--- src/rtl/stream_pkg.sv ---
// Shared stream width-conversion types and lane-mask helpers used by the
// upsizer/downsizer pair.
package stream_pkg;

   localparam int T_DATA_WIDTH_DEF = 4;
   localparam int T_DATA_RATIO_DEF = 2;
   localparam int MAX_RATIO        = 32;

   typedef logic [T_DATA_WIDTH_DEF-1:0] lane_t;
   typedef logic [T_DATA_RATIO_DEF-1:0] keep_t;
   typedef logic [MAX_RATIO-1:0]        mask_ext_t;

   // Returns 0 for an empty mask; callers gate on a non-zero mask.
   function automatic int unsigned lowest_set_idx(input mask_ext_t mask);
      int unsigned idx;
      idx = 0;
      for (int i = MAX_RATIO - 1; i >= 0; i--) begin
         if (mask[i]) idx = unsigned'(i);
      end
      return idx;
   endfunction

   function automatic logic is_onehot(input mask_ext_t mask);
      return (mask != '0) && ((mask & (mask - mask_ext_t'(1))) == '0);
   endfunction

endpackage

--- src/rtl/stream_lane_sel.sv ---
// Picks the next lane to emit from a wide word: the lowest lane still pending
// in the remaining-mask, plus whether it is the only lane left.
module stream_lane_sel
   import stream_pkg::*;
#(
   parameter  int T_DATA_WIDTH = T_DATA_WIDTH_DEF,
   parameter  int T_DATA_RATIO = T_DATA_RATIO_DEF,
   localparam int IDX_W        = $clog2(T_DATA_RATIO)
) (
   input  logic [T_DATA_RATIO-1:0]              mask_i,
   input  logic [T_DATA_WIDTH*T_DATA_RATIO-1:0] data_i,
   output logic [T_DATA_WIDTH-1:0]              lane_data_o,
   output logic [IDX_W-1:0]                     lane_idx_o,
   output logic                                 final_o
);

   mask_ext_t   mask_ext;
   int unsigned idx;

   always_comb begin
      mask_ext    = mask_ext_t'(mask_i);
      idx         = lowest_set_idx(mask_ext);
      lane_idx_o  = IDX_W'(idx);
      lane_data_o = data_i[idx*T_DATA_WIDTH +: T_DATA_WIDTH];
      final_o     = is_onehot(mask_ext);
   end

endmodule

--- src/rtl/stream_downsize.sv ---
// Wide-to-narrow stream converter: buffers one wide word and emits its kept
// lanes lowest first, refilling on the final beat so words stream without gaps.
module stream_downsize
   import stream_pkg::*;
#(
   parameter int T_DATA_WIDTH = T_DATA_WIDTH_DEF,
   parameter int T_DATA_RATIO = T_DATA_RATIO_DEF
) (
   input  logic                                 clk,
   input  logic                                 rst_n,
   input  logic [T_DATA_WIDTH*T_DATA_RATIO-1:0] s_data_i,
   input  logic [T_DATA_RATIO-1:0]              s_keep_i,
   input  logic                                 s_last_i,
   input  logic                                 s_valid_i,
   output logic                                 s_ready_o,
   output logic [T_DATA_WIDTH-1:0]              m_data_o,
   output logic                                 m_last_o,
   output logic                                 m_valid_o,
   input  logic                                 m_ready_i
);

   localparam int IDX_W = $clog2(T_DATA_RATIO);

   logic [T_DATA_WIDTH*T_DATA_RATIO-1:0] data_q, data_d;
   logic [T_DATA_RATIO-1:0]              mask_q, mask_d;
   logic                                 last_q, last_d;
   logic                                 full_q, full_d;
   logic [T_DATA_WIDTH-1:0]              hold_q, hold_d;

   logic [T_DATA_WIDTH-1:0] lane_data;
   logic [IDX_W-1:0]        lane_idx;
   logic                    lane_final;
   logic                    m_valid;
   logic                    beat_hs;
   logic                    s_ready;
   logic                    word_acc;

   stream_lane_sel #(
      .T_DATA_WIDTH (T_DATA_WIDTH),
      .T_DATA_RATIO (T_DATA_RATIO)
   ) u_lane_sel (
      .mask_i      (mask_q),
      .data_i      (data_q),
      .lane_data_o (lane_data),
      .lane_idx_o  (lane_idx),
      .final_o     (lane_final)
   );

   assign m_valid  = full_q && (mask_q != '0);
   assign beat_hs  = m_valid && m_ready_i;
   // Refill is allowed while the last pending lane is leaving, so no bubble.
   assign s_ready  = !full_q || (beat_hs && lane_final);
   assign word_acc = s_valid_i && s_ready;

   always_comb begin
      data_d = data_q;
      mask_d = mask_q;
      last_d = last_q;
      hold_d = hold_q;
      if (m_valid) hold_d = lane_data;
      if (beat_hs) mask_d = mask_q & ~(T_DATA_RATIO'(1) << lane_idx);
      if (word_acc) begin
         data_d = s_data_i;
         mask_d = s_keep_i;
         last_d = s_last_i;
      end
      // An all-zero keep word leaves nothing to emit, so the buffer stays empty.
      full_d = (mask_d != '0);
   end

   always_ff @(posedge clk or negedge rst_n) begin
      if (!rst_n) begin
         mask_q <= '0;
         last_q <= 1'b0;
         full_q <= 1'b0;
         hold_q <= '0;
      end else begin
         mask_q <= mask_d;
         last_q <= last_d;
         full_q <= full_d;
         hold_q <= hold_d;
      end
   end

   always_ff @(posedge clk) begin
      data_q <= data_d;
   end

   // Idle output repeats the last beat driven rather than following the buffer.
   assign m_data_o  = m_valid ? lane_data : hold_q;
   assign m_last_o  = m_valid && lane_final && last_q;
   assign m_valid_o = m_valid;
   assign s_ready_o = s_ready;

   a_zero_keep_last : assert property (@(posedge clk) disable iff (!rst_n)
      !(word_acc && (s_keep_i == '0) && s_last_i));

endmodule

--- config.mk ---
export PLATFORM = ihp-sg13g2
export DESIGN_NAME = stream_downsize
export DESIGN_NICKNAME = d
export VERILOG_FILES = /design/src/rtl/stream_pkg.sv /design/src/rtl/stream_lane_sel.sv /design/src/rtl/stream_downsize.sv
export SDC_FILE = /design/constraint.sdc
export NUM_CORES = 1
export LEC_CHECK = 0
export BUFFER_PORTS_ARGS = -buffer_cell sg13g2_buf_2
export CAP_MARGIN = 10
export CORE_AREA = 22 22 85 88
export CTS_BUF_LIST = sg13g2_buf_2
export DETAILED_ROUTE_END_ITERATION = 10
export DIE_AREA = 0 0 107 110
export GPL_ROUTABILITY_DRIVEN = 0
export SLEW_MARGIN = 10
export SYNTH_ARGS = -nofsm -noshare
export SYNTH_HDL_FRONTEND = slang
export SYNTH_SLANG_ARGS = --single-unit
export TNS_END_PERCENT = 20
--- constraint.sdc ---
create_clock -name clk -period 1.7 [get_ports clk]
set_clock_uncertainty 0.2 [all_clocks]
set_input_delay 0.34 -clock clk [delete_from_list [all_inputs] [get_ports clk]]
set_output_delay 0.34 -clock clk [all_outputs]
set_load 0.005 [all_outputs]
==> flow_summary.rst, run 1 <==
.. list-table::
   :header-rows: 1

   * - Metric
     - Value
   * - Power, Total
     - 1.422 mW
   * - Hold slack
     - 96.45 ps
   * - Clock Pin Slew Worst Setup and Hold Paths
     - 50 ps
   * - Required time of the critical path
     - 1160 ps
   * - Area of the die
     - 11770 um2
   * - Switch Pwr
     - 364.6 uW
   * - Insertion delay of the later-clocked pin in the worst-skew pair
     - 180 ps
   * - Avg Synthesized Cell Area
     - 19.64 um2
   * - Ys Warns
     - 1
   * - Syn Std Cell Area
     - 1335 um2
   * - DP HPWL
     - 2009 um
   * - Proportion of total power due to net switching
     - 25.63%
   * - Fraction of final layout cells sized beyond drive strength 1
     - 27.72%
   * - Critical Path Fanout Max
     - 8
   * - Combinational group share of total power
     - 30.7%
   * - Number of antenna violations at the first check in global routing
     - 0
   * - TNS Setup
     - 0 ps
   * - Pins over their fanout limit
     - 0
   * - Total detailed-routing wirelength
     - 2478 um
   * - Kind of start point of the critical path
     - flop
   * - Maximum clock frequency
     - 647.6 MHz
   * - Number of DRC markers after the initial detailed-route iteration
     - 52
   * - Global-route wire length before repair
     - 3837 um
   * - Crit path DAT
     - 1000 ps
   * - Pin count of the biggest net entering global routing
     - 9
   * - Via count of the first global-routing pass
     - 623
   * - Most common cell after layout, fill and taps aside
     - sg13g2_buf_2
   * - P&R area growth vs syn
     - 20.52%
   * - Min-delay worst type
     - flop to flop
   * - Clock power frac
     - 9.6%
   * - Power density over the cells
     - 883.9 nW/um2
   * - Setup Viol. Count Final
     - 0
   * - Initial core utilization
     - 33.05%
   * - Post-synthesis cell count
     - 68
   * - Max-slew violation count
     - 0
   * - Total vias in the final route
     - 553
   * - Slew of the pin with the lowest slew margin
     - 247.6 ps
   * - Final hold vios
     - 0
   * - Vias/cell
     - 5.475
   * - Wire length per cell
     - 24.53 um
   * - Remaining Overflow, GRT
     - 0
   * - P_int
     - 1.058 mW
   * - N_diodes
     - 0
   * - Count of H-tree levels built during CTS
     - 2
   * - Worst slew margin relative to its limit
     - 90.13%
   * - Die outline width
     - 107 um
   * - Unrepaired setup endpoints after global routing
     - no
   * - Number of different library cells in the post-synthesis netlist
     - 17
   * - Number of top-level pins
     - 22
   * - Vert. Die Dim
     - 110 um
   * - Root Driver
     - sg13g2_buf_2
   * - Seq/Total Area, Yosys
     - 58.70%
   * - Instance count after placement with tap cells included
     - 96
   * - Reported max-cap violation count
     - 0
   * - Flop pwr share
     - 59.7%
   * - IO buf count
     - 21
   * - Post-route antenna net violation count
     - 0
   * - Remaining routing DRC violations
     - 0
   * - TritonCTS clock tree
     - built
   * - Number of standard cells in the layout, taps in and fillers out
     - 101
   * - Peak supply drop
     - 3.499 mV
   * - CTS Buf Count
     - 5
   * - Nets
     - 118
   * - Standard-cell rows
     - 17
   * - End-of-flow core utilization
     - 39.83%
   * - Core area
     - 4041 um2
   * - Number of buffers inserted by post-CTS setup repair
     - 0
   * - P_leak
     - 160.0 nW
   * - Status
     - finished, final reports clean
   * - Seq cells post-synth
     - 16
   * - Tap cell instance count
     - 0
   * - Count of clock tree sinks
     - 16
   * - Kind of critical path
     - flop to output port
   * - GRT Resource Usage Total
     - 3.262%
   * - Period utilization
     - 90.84%
   * - Leading cell types in the layout, fill and taps excluded
     - 26 x sg13g2_buf_2, 16 x sg13g2_dfrbpq_1, 9 x sg13g2_o21ai_1, 9 x sg13g2_mux2_1, 8 x sg13g2_tiehi
   * - Maximum root-to-sink buffer count
     - 2
   * - Endpoint type of the worst setup path
     - output port
   * - Number of search-and-repair iterations in the first detailed-routing pass
     - 4
   * - Period minus WS final
     - 1544 ps
## metal layers
layer	vias up	wire length [um]	global-route usage, %
Metal5	-	0	0
Metal3	17	1091	5.191
Metal2	232	1288	8.047
Metal4	0	97	0.1225
Metal1	304	-	-
## per-stage QoR
stage,instance area (um2),setup WS (ps)
floorplan,1386,517.0
CTS,1606,83.77
finish,1609,155.7
detailed placement,1560,297.8
global route,1609,47.34
global placement,1560,342.0
## cell families (layout without fill, tap and decap cells)
kind of cell / Yosys count / in the layout / synth area share, %
buffers and inverters: 8 / 34 / 4.756
AO/OA/AOI/OAI: 17 / 17 / 12.08
flip-flops: 16 / 16 / 58.70
XOR/XNOR: 1 / 1 / 1.087
other: 1 / 8 / 0.5435
multiplexers: 9 / 9 / 12.23
AND/OR/NAND/NOR: 16 / 16 / 10.60
## worst max-delay path, cell delays in order, from the launching register on
cell and delay (ps):
sg13g2_dfrbpq_1 240, sg13g2_buf_1 140, sg13g2_nor2b_2 100, sg13g2_a22oi_1 90, sg13g2_o21ai_1 130, sg13g2_buf_2 110
## power groups by stage
stage | registers, mW | logic [mW] | clock network [mW]
6_report | 0.849 | 0.436 | 0.137
4_1_cts | 0.853 | 0.443 | 0.142
3_5_place_dp | 0.861 | 0.439 | 0
3_3_place_gp | 0.857 | 0.429 | 0
2_1_floorplan | 0.820 | 0.306 | 0
5_1_grt | 0.865 | 0.495 | 0.156
## state kept, by name, indices dropped and copies added (netlist names)
signal	cells
hold_q	4
data_q	8
last_q	1
full_q	1
mask_q	2
## synthesized netlist by cell type
library cell | count | area (um2)
sg13g2_a21oi_1 | 4 | 36.29
sg13g2_a22oi_1 | 4 | 43.39
sg13g2_buf_1 | 1 | 7.258
sg13g2_buf_8 | 1 | 23.59
sg13g2_dfrbpq_1 | 16 | 783.8
sg13g2_inv_1 | 6 | 32.66
sg13g2_mux2_1 | 9 | 163.3
sg13g2_nand2_1 | 7 | 50.80
sg13g2_nand2_2 | 1 | 10.89
sg13g2_nand2b_1 | 3 | 27.22
sg13g2_nand3_1 | 1 | 9.072
sg13g2_nand3b_1 | 2 | 25.40
sg13g2_nor2b_1 | 1 | 9.072
sg13g2_nor3_1 | 1 | 9.072
sg13g2_o21ai_1 | 9 | 81.65
sg13g2_tiehi | 1 | 7.258
sg13g2_xnor2_1 | 1 | 14.52
## final cells by class
type,count,area [um2]
Sequential cell,16,783.8
Fill cell,251,2431
Multi-Input combinational cell,43,484.4
Tie cell,8,58.06
Inverter,6,32.66
Timing Repair Buffer,23,205.0
Clock buffer,5,45.36
## path summary, 6_finish.rpt
path | startpoint | to | slack, ps | depth (start not counted)
max | mask_q[0] | m_data_o[2] | 160 | 5
min | hold_q[1] | hold_q[1] | 100 | 2
max reg2reg | mask_q[0] | data_q[7] | 380 | 5
min reg2reg | hold_q[1] | hold_q[1] | 100 | 2
max in group asynchronous | rst_n | last_q | 1060 | 1
min in group asynchronous | rst_n | hold_q[0] | 220 | 1
## timing repair
| item | 4_1_cts | 5_1_grt |
|---|---|---|
| hold buffers | 0 | 0 |
| resized for setup | 0 | 1 |
| endpoints found under the setup margin | 0 | 2 |
Note: power is estimated with default switching activity, not from simulation.
==> inputs of run 2 (changes only) <==
--- a/config.mk
+++ b/config.mk
@@ -8,3 +8,2 @@
 export BUFFER_PORTS_ARGS = -buffer_cell sg13g2_buf_2
-export CAP_MARGIN = 10
 export CORE_AREA = 22 22 85 88
==> constraint.sdc (replaced) <==
create_clock -name clk -period 1.7 [get_ports clk]
set_clock_uncertainty 0.2 [all_clocks]
set_input_delay 0.085 -clock clk [delete_from_list [all_inputs] [get_ports clk]]
set_output_delay 0.085 -clock clk [all_outputs]
set_load 0.005 [all_outputs]
==> flow_summary.rst, run 2 (synthesized netlist as in run 1, its figures left out) <==
.. list-table::
   :header-rows: 1

   * - Metric
     - Value
   * - Worst r2r src
     - mask_q[0] (unchanged)
   * - Number of filler instances in the final layout
     - 260 (was 251)
   * - IO buf count
     - 21 (unchanged)
   * - Count of H-tree levels built during CTS
     - 2 (unchanged)
   * - Summed area of non-filler cells in the final layout
     - 1818 um2 (was 1609 um2)
   * - Maximum clock frequency
     - 699.6 MHz (was 647.6 MHz)
   * - Remaining routing DRC violations
     - 0 (unchanged)
   * - Core area
     - 4041 um2 (unchanged)
   * - Critical Path Fanout Max
     - 7 (was 8)
   * - Vert. Die Dim
     - 110 um (unchanged)
   * - Max-slew violation count
     - 0 (unchanged)
   * - Combinational group share of total power
     - 32.8% (was 30.7%)
   * - Number of search-and-repair iterations in the first detailed-routing pass
     - 4 (unchanged)
   * - Standard-cell rows
     - 17 (unchanged)
   * - CTS Buf Count
     - 5 (unchanged)
   * - Kind of critical path
     - flop to flop (was flop to output port)
   * - Kind of start point of the critical path
     - flop (unchanged)
   * - Count of clock tree sinks
     - 16 (unchanged)
   * - Number of top-level pins
     - 22 (unchanged)
   * - Crit path DAT
     - 1290 ps (was 1000 ps)
   * - Via count of the first global-routing pass
     - 694 (was 623)
   * - Leading cell types in the layout, fill and taps excluded
     - 26 x sg13g2_buf_2, 16 x sg13g2_dfrbpq_1, 13 x sg13g2_dlygate4sd3_1, 9 x sg13g2_o21ai_1, 9 x sg13g2_mux2_1 (was 26 x sg13g2_buf_2, 16 x sg13g2_dfrbpq_1, 9 x sg13g2_o21ai_1, 9 x sg13g2_mux2_1, 8 x sg13g2_tiehi)
   * - Worst path buffer plus inverter count
     - 1 (was 2)
   * - Sequential cell area
     - 783.8 um2 (unchanged)
   * - Wire length on Metal3
     - 1158 um (was 1091 um)
   * - P_int
     - 1.083 mW (was 1.058 mW)
   * - Power density over the cells
     - 800.3 nW/um2 (was 883.9 nW/um2)
   * - Root Driver
     - sg13g2_buf_2 (unchanged)
   * - Switch Pwr
     - 371.8 uW (was 364.6 uW)
   * - Area of the die
     - 11770 um2 (unchanged)
   * - Endpoint type of the worst setup path
     - flop (was output port)
   * - Top Family by Delay on Critical Path
     - buffers and inverters (unchanged)
   * - Setup Viol. Count Final
     - 0 (unchanged)
   * - Reported max-cap violation count
     - 0 (unchanged)
   * - Die outline width
     - 107 um (unchanged)
   * - Period minus WS final
     - 1429 ps (was 1544 ps)
   * - Registers with the highest flip-flop counts
     - data_q x8, hold_q x4, mask_q x2 (unchanged)
   * - Hold Crit Depth
     - 4 (was 2)
   * - TNS Setup
     - 0 ps (unchanged)
   * - Unrepaired setup endpoints after global routing
     - no (unchanged)
   * - End-of-flow core utilization
     - 44.99% (was 39.83%)
   * - Required time of the critical path
     - 1560 ps (was 1160 ps)
   * - Number of DRC markers after the initial detailed-route iteration
     - 52 (unchanged)
   * - Clock Pin Slew Worst Setup and Hold Paths
     - 50 ps (about the same)
   * - Pin count of the biggest net entering global routing
     - 9 (unchanged)
   * - Pins over their fanout limit
     - 0 (unchanged)
   * - Most common cell after layout, fill and taps aside
     - sg13g2_buf_2 (unchanged)
   * - Flop pwr share
     - 58.0% (was 59.7%)
   * - Origin of the worst min-delay path
     - s_valid_i (was hold_q[1])
   * - Period utilization
     - 84.08% (was 90.84%)
   * - Crit Reg-Reg Endpoint
     - last_q (was data_q[7])
   * - Slew of the pin with the lowest slew margin
     - 250.3 ps (was 247.6 ps)
   * - Total vias in the final route
     - 611 (was 553)
   * - DR WL Metal4
     - 123 um (was 97 um)
   * - Status
     - finished, final reports clean (unchanged)
   * - Total detailed-routing wirelength
     - 2719 um (was 2478 um)
   * - Register-to-Register Setup Slack
     - 270 ps (was 380 ps)
   * - Routed length on Metal2
     - 1437 um (was 1288 um)
   * - Number of cells on the critical path
     - 5 (unchanged)
   * - Ordered cell list for the critical path
     - xnor2_1 -> o21ai_1 -> nand2_2 -> mux2_1 -> dlygate4sd3_1 (was buf_1 -> nor2b_2 -> a22oi_1 -> o21ai_1 -> buf_2)
   * - Worst Hold Path EP
     - mask_q[1] (was hold_q[1])
   * - Worst slew margin relative to its limit
     - 90.02% (was 90.13%)
   * - Resized Gates After CTS
     - 0 (unchanged)
   * - Peak supply drop
     - 5.630 mV (was 3.499 mV)
   * - Slowest library cell on the worst path
     - sg13g2_dlygate4sd3_1 (was sg13g2_dfrbpq_1)
   * - Final hold vios
     - 0 (unchanged)
   * - GRT Resource Usage Total
     - 3.603% (was 3.262%)
   * - TritonCTS clock tree
     - built (unchanged)
   * - Initial core utilization
     - 33.05% (unchanged)
   * - Proportion of total power due to net switching
     - 25.55% (was 25.63%)
   * - Number of standard cells in the layout, taps in and fillers out
     - 114 (was 101)
   * - Min-delay worst type
     - input port to flop (was flop to flop)
   * - Setup slack after placement
     - 413.2 ps (was 297.8 ps)
   * - Post-route antenna net violation count
     - 0 (unchanged)
   * - Number of buffers inserted by post-CTS setup repair
     - 0 (unchanged)
   * - Power, Total
     - 1.455 mW (was 1.422 mW)
   * - Worst reg-to-reg path cell count
     - 5 (unchanged)
   * - Global-route wire length before repair
     - 4392 um (was 3837 um)
   * - P_leak
     - 147.4 nW (was 160.0 nW)
   * - Worst setup margin
     - 270.7 ps (was 155.7 ps)
   * - Register with the highest flop count
     - data_q (unchanged)
   * - Wire length per cell
     - 23.85 um (was 24.53 um)
   * - Largest stage delay on the critical path
     - 380 ps (was 240 ps)
   * - DP HPWL
     - 2066 um (was 2009 um)
   * - Vias/cell
     - 5.360 (was 5.475)
   * - Remaining Overflow, GRT
     - 0 (unchanged)
   * - Insertion delay of the later-clocked pin in the worst-skew pair
     - 180 ps (about the same)
   * - N_diodes
     - 0 (unchanged)
   * - Number of antenna violations at the first check in global routing
     - 0 (unchanged)
   * - Hold slack
     - 13.49 ps (was 96.45 ps)
   * - Area taken by multi-input logic gates
     - 480.8 um2 (was 484.4 um2)
   * - Maximum root-to-sink buffer count
     - 2 (unchanged)
   * - Placement-stage cell area
     - 1560 um2 (unchanged)
   * - Fraction of final layout cells sized beyond drive strength 1
     - 23.68% (was 27.72%)
   * - Clock power frac
     - 9.2% (was 9.6%)
   * - Nets
     - 131 (was 118)
   * - Tap cell instance count
     - 0 (unchanged)
   * - P&R area growth vs syn
     - 36.14% (was 20.52%)
   * - Max reg flops
     - 8 (unchanged)
   * - Highest metal layer with signal wires
     - Metal4 (unchanged)
   * - Instance count after placement with tap cells included
     - 96 (unchanged)
## run 2: timing repair
action / in CTS / in global routing
hold buffers: 13 / 0
hold endpoints to repair: 20 / 0
endpoints found under the setup margin: 0 / 0
## run 2: cell type report
type	count	share of cell area (%)
multi-input cells	43	26.45
flip-flops and latches	16	43.11
clock buffers	5	2.495
repair buffers	36	22.95
inverters	6	1.796
tie cells	8	3.194
## run 2: worst min-delay path, stage by stage
cell,delay (ps)
sg13g2_buf_2,80
sg13g2_nand2_1,50
sg13g2_a21oi_1,50
sg13g2_nand2b_1,80
## run 2: routing by layer
metal,vias to the layer above,track usage (%)
Metal5,-,0
Metal4,0,0
Metal3,14,5.732
Metal2,267,9.028
Metal1,330,-
## run 2: worst max path at each step
stage	start	end
5_1_grt	mask_q[0]	last_q
3_5_place_dp	mask_q[0]	data_q[2]
3_3_place_gp	mask_q[0]	data_q[2]
6_report	mask_q[0]	last_q
2_1_floorplan	mask_q[1]	data_q[0]
4_1_cts	mask_q[0]	last_q
## run 2: power by group through the flow
| stage | registers [mW] | clock network [mW] | logic (mW) |
|---|---|---|---|
| after floorplan | 0.820 | 0 | 0.306 |
| after global placement | 0.848 | 0 | 0.442 |
| after detailed placement | 0.854 | 0 | 0.451 |
| after CTS | 0.847 | 0.140 | 0.485 |
| after global routing | 0.859 | 0.154 | 0.538 |
| final | 0.844 | 0.135 | 0.477 |
==> inputs of run 3 (changes only) <==
Settings changed: ABC_AREA from default to 1, CORE_AREA 22 22 85 88 to default, CORE_MARGIN from default to 22, CORE_UTILIZATION from default to 35, DIE_AREA 0 0 107 110 to default.
Clock period 1.7 ns to 1.19 ns, I/O delays scaled along.
==> flow_summary.rst, run 3 <==
.. list-table::
   :header-rows: 1

   * - Metric
     - Value
   * - Status
     - finished, final reports clean (unchanged)
   * - Nets
     - 159 (was 131)
   * - Die outline width
     - 106.1 um (was 107 um)
   * - Total vias in the final route
     - 681 (was 611)
   * - Avg Synthesized Cell Area
     - 16.46 um2 (was 19.64 um2)
   * - Unrepaired setup endpoints after global routing
     - yes (was no)
   * - Maximum clock frequency
     - 879.5 MHz
   * - Hold slack
     - 93.52 ps (was 13.49 ps)
   * - Wire length per cell
     - 19.13 um (was 23.85 um)
   * - Count of clock tree sinks
     - 16 (unchanged)
   * - Standard-cell rows
     - 16 (was 17)
   * - Worst Hold Path EP
     - data_q[5] (was mask_q[1])
   * - Worst setup margin
     - 53.04 ps (was 270.7 ps)
   * - Number of different library cells in the post-synthesis netlist
     - 17 (unchanged)
   * - DP HPWL
     - 1855 um (was 2066 um)
   * - Seq cells post-synth
     - 16 (unchanged)
   * - Endpoint type of the worst setup path
     - output port (was flop)
   * - Max reg flops
     - 8 (unchanged)
   * - Kind of start point of the critical path
     - flop (unchanged)
   * - CTS Buf Count
     - 5 (unchanged)
   * - P&R area growth vs syn
     - 47.58% (was 36.14%)
   * - DR WL Metal4
     - 39 um (was 123 um)
   * - Seq/Total Area, Yosys
     - 58.07% (was 58.70%)
   * - Pins over their fanout limit
     - 0 (unchanged)
   * - Initial core utilization
     - 36.05% (was 33.05%)
   * - Worst slew margin relative to its limit
     - 93.53% (was 90.02%)
   * - Power, Total
     - 2.234 mW (was 1.455 mW)
   * - P_leak
     - 122.2 nW (was 147.4 nW)
   * - Setup Viol. Count Final
     - 0 (unchanged)
   * - Wire length on Metal3
     - 997 um (was 1158 um)
   * - Vias/cell
     - 4.796 (was 5.360)
   * - Pin count of the biggest net entering global routing
     - 9 (unchanged)
   * - Required time of the critical path
     - 930 ps (was 1560 ps)
   * - Total detailed-routing wirelength
     - 2717 um (was 2719 um)
   * - Kind of critical path
     - flop to output port (was flop to flop)
   * - Max-slew violation count
     - 0 (unchanged)
   * - Slew of the pin with the lowest slew margin
     - 162.3 ps (was 250.3 ps)
   * - Reported max-cap violation count
     - 0 (unchanged)
   * - Register-to-Register Setup Slack
     - 80 ps (was 270 ps)
   * - TritonCTS clock tree
     - built (unchanged)
   * - Leading cell types by total area after synthesis
     - sg13g2_dfrbpq_1 58%, sg13g2_inv_1 6.5%, sg13g2_nand2_1 6.5% (was sg13g2_dfrbpq_1 59%, sg13g2_mux2_1 12%, sg13g2_o21ai_1 6.1%)
   * - Maximum root-to-sink buffer count
     - 2 (unchanged)
   * - Predominant post-synthesis flop cell
     - sg13g2_dfrbpq_1 (unchanged)
   * - Area of the die
     - 11260 um2 (was 11770 um2)
   * - Global-route wire length before repair
     - 4140 um (was 4392 um)
   * - Power density over the cells
     - 1121 nW/um2 (was 800.3 nW/um2)
   * - Via count of the first global-routing pass
     - 693 (was 694)
   * - Number of search-and-repair iterations in the first detailed-routing pass
     - 3 (was 4)
   * - Final hold vios
     - 0 (unchanged)
   * - Number of DRC markers after the initial detailed-route iteration
     - 29 (was 52)
   * - Worst r2r src
     - mask_q[0] (unchanged)
   * - Leading cell types by count after synthesis
     - 16 x sg13g2_dfrbpq_1, 16 x sg13g2_inv_1, 12 x sg13g2_nand2_1 (was 16 x sg13g2_dfrbpq_1, 9 x sg13g2_mux2_1, 9 x sg13g2_o21ai_1)
   * - Syn Std Cell Area
     - 1350 um2 (was 1335 um2)
   * - Ys Warns
     - 1 (unchanged)
   * - Remaining Overflow, GRT
     - 0 (unchanged)
   * - Period minus WS final
     - 1137 ps
   * - Number of filler instances in the final layout
     - 219 (was 260)
   * - Origin of the worst min-delay path
     - data_q[5] (was s_valid_i)
   * - Remaining routing DRC violations
     - 0 (unchanged)
   * - Placement-stage cell area
     - 1598 um2 (was 1560 um2)
   * - Vert. Die Dim
     - 106.1 um (was 110 um)
   * - Root Driver
     - sg13g2_buf_2 (unchanged)
   * - Fraction of final layout cells sized beyond drive strength 1
     - 33.10% (was 23.68%)
   * - Peak supply drop
     - 11.81 mV (was 5.630 mV)
   * - Leading cell types in the layout, fill and taps excluded
     - 28 x sg13g2_buf_2, 14 x sg13g2_inv_1, 14 x sg13g2_dlygate4sd3_1, 13 x sg13g2_dfrbpq_1, 12 x sg13g2_nand2_1 (was 26 x sg13g2_buf_2, 16 x sg13g2_dfrbpq_1, 13 x sg13g2_dlygate4sd3_1, 9 x sg13g2_o21ai_1, 9 x sg13g2_mux2_1)
   * - Setup slack after placement
     - 52.79 ps (was 413.2 ps)
   * - Proportion of netlist area held by the largest area contributor
     - 58.07% (was 58.70%)
   * - Hold Crit Depth
     - 2 (was 4)
   * - Summed area of non-filler cells in the final layout
     - 1992 um2 (was 1818 um2)
   * - Post-route antenna net violation count
     - 0 (unchanged)
   * - IO buf count
     - 21 (unchanged)
   * - Most common cell after layout, fill and taps aside
     - sg13g2_buf_2 (unchanged)
   * - Clock Pin Slew Worst Setup and Hold Paths
     - 50 ps (about the same)
   * - Core area
     - 3745 um2 (was 4041 um2)
   * - Number of antenna violations at the first check in global routing
     - 0 (unchanged)
   * - Number of top-level pins
     - 22 (unchanged)
   * - Registers with the highest flip-flop counts
     - data_q x8, hold_q x4, mask_q x2 (unchanged)
   * - Crit path DAT
     - 880 ps (was 1290 ps)
   * - Critical Path Fanout Max
     - 8 (was 7)
   * - Insertion delay of the later-clocked pin in the worst-skew pair
     - 180 ps (about the same)
   * - Count of H-tree levels built during CTS
     - 2 (unchanged)
   * - GRT Resource Usage Total
     - 3.606% (was 3.603%)
   * - Post-synthesis cell count
     - 82 (was 68)
   * - Worst reg-to-reg path cell count
     - 8 (was 5)
   * - Min-delay worst type
     - flop to flop (was input port to flop)
   * - Period utilization
     - 95.54%
   * - Crit Reg-Reg Endpoint
     - full_q (was last_q)
   * - Register with the highest flop count
     - data_q (unchanged)
   * - Tap cell instance count
     - 0 (unchanged)
   * - Routed length on Metal2
     - 1680 um (was 1437 um)
   * - N_diodes
     - 0 (unchanged)
   * - End-of-flow core utilization
     - 53.20% (was 44.99%)
   * - Top cell type by total area after synthesis
     - sg13g2_dfrbpq_1 (unchanged)
-- run 3: changes by cell type after synthesis, sizes merged, moves of 2 or more --
cell,delta
inv,+10
a21oi,+2
nand2,+9
nand2b,-2
nand3b,-2
mux2,-9
nor2,+5
-- run 3: how the worst max path moves through the flow --
stage / from / end / cells past startpoint / slack (ps)
2_1_floorplan: mask_q[0] / full_q / 8 / 140
3_3_place_gp: mask_q[1] / full_q / 8 / 100
3_5_place_dp: mask_q[1] / full_q / 8 / 50
4_1_cts: full_q / m_data_o[2] / 5 / 5
5_1_grt: mask_q[0] / m_data_o[3] / 5 / -40
6_report: mask_q[0] / m_data_o[3] / 5 / 50
-- run 3: final cells by class --
cell class | instances | area [um2] | share of cell area, %
clock buffer | 5 | 45.36 | 2.277
inverter | 16 | 94.35 | 4.736
tie | 8 | 58.06 | 2.914
timing repair buffer | 50 | 546.1 | 27.41
sequential | 16 | 789.3 | 39.62
multi-input combinational | 47 | 459.0 | 23.04
-- run 3: critical path, stage by stage (launching register included) --
cell and delay, ps:
sg13g2_dfrbpq_2 210, sg13g2_inv_2 50, sg13g2_a21oi_2 150, sg13g2_buf_1 130
sg13g2_a21oi_2 70, sg13g2_buf_2 90
-- run 3: routing by layer --
metal	global-route usage [%]	part of all wire, %
Metal5	0	0
Metal4	0	1.4
Metal3	4.773	37
Metal2	10.45	62
-- run 3: what timing repair did --
action	in CTS	in global routing
pin swaps	2	4
setup buffers	0	10
setup endpoints to repair	4	14
endpoints found under the hold margin	20	0
hold buffers	14	0
resized for setup	4	10
-- run 3: kinds of logic (layout without fill, tap and decap cells) --
group	after synthesis	after routing	synth area share (%)
buffers and inverters	18	71	9.275
xor gates and xnor gates	1	1	1.075
AOI/OAI and AO/OA	19	19	13.70
other	1	8	0.5377
and+or+nand+nor	27	27	17.34
DFF	16	16	58.07
-- run 3: through the flow --
step	instances	TNS, ps
floorplan	89	0
global placement	113	0
finish	142	0
CTS	132	0
detailed placement	113	0
global route	142	-126.6
-- run 3: where the power goes --
part | internal, mW | total [mW] | switching, mW
Sequential | 1.10 | 1.19 | 0.0859
Combinational | 0.409 | 0.854 | 0.445
Clock | 0.0829 | 0.191 | 0.108
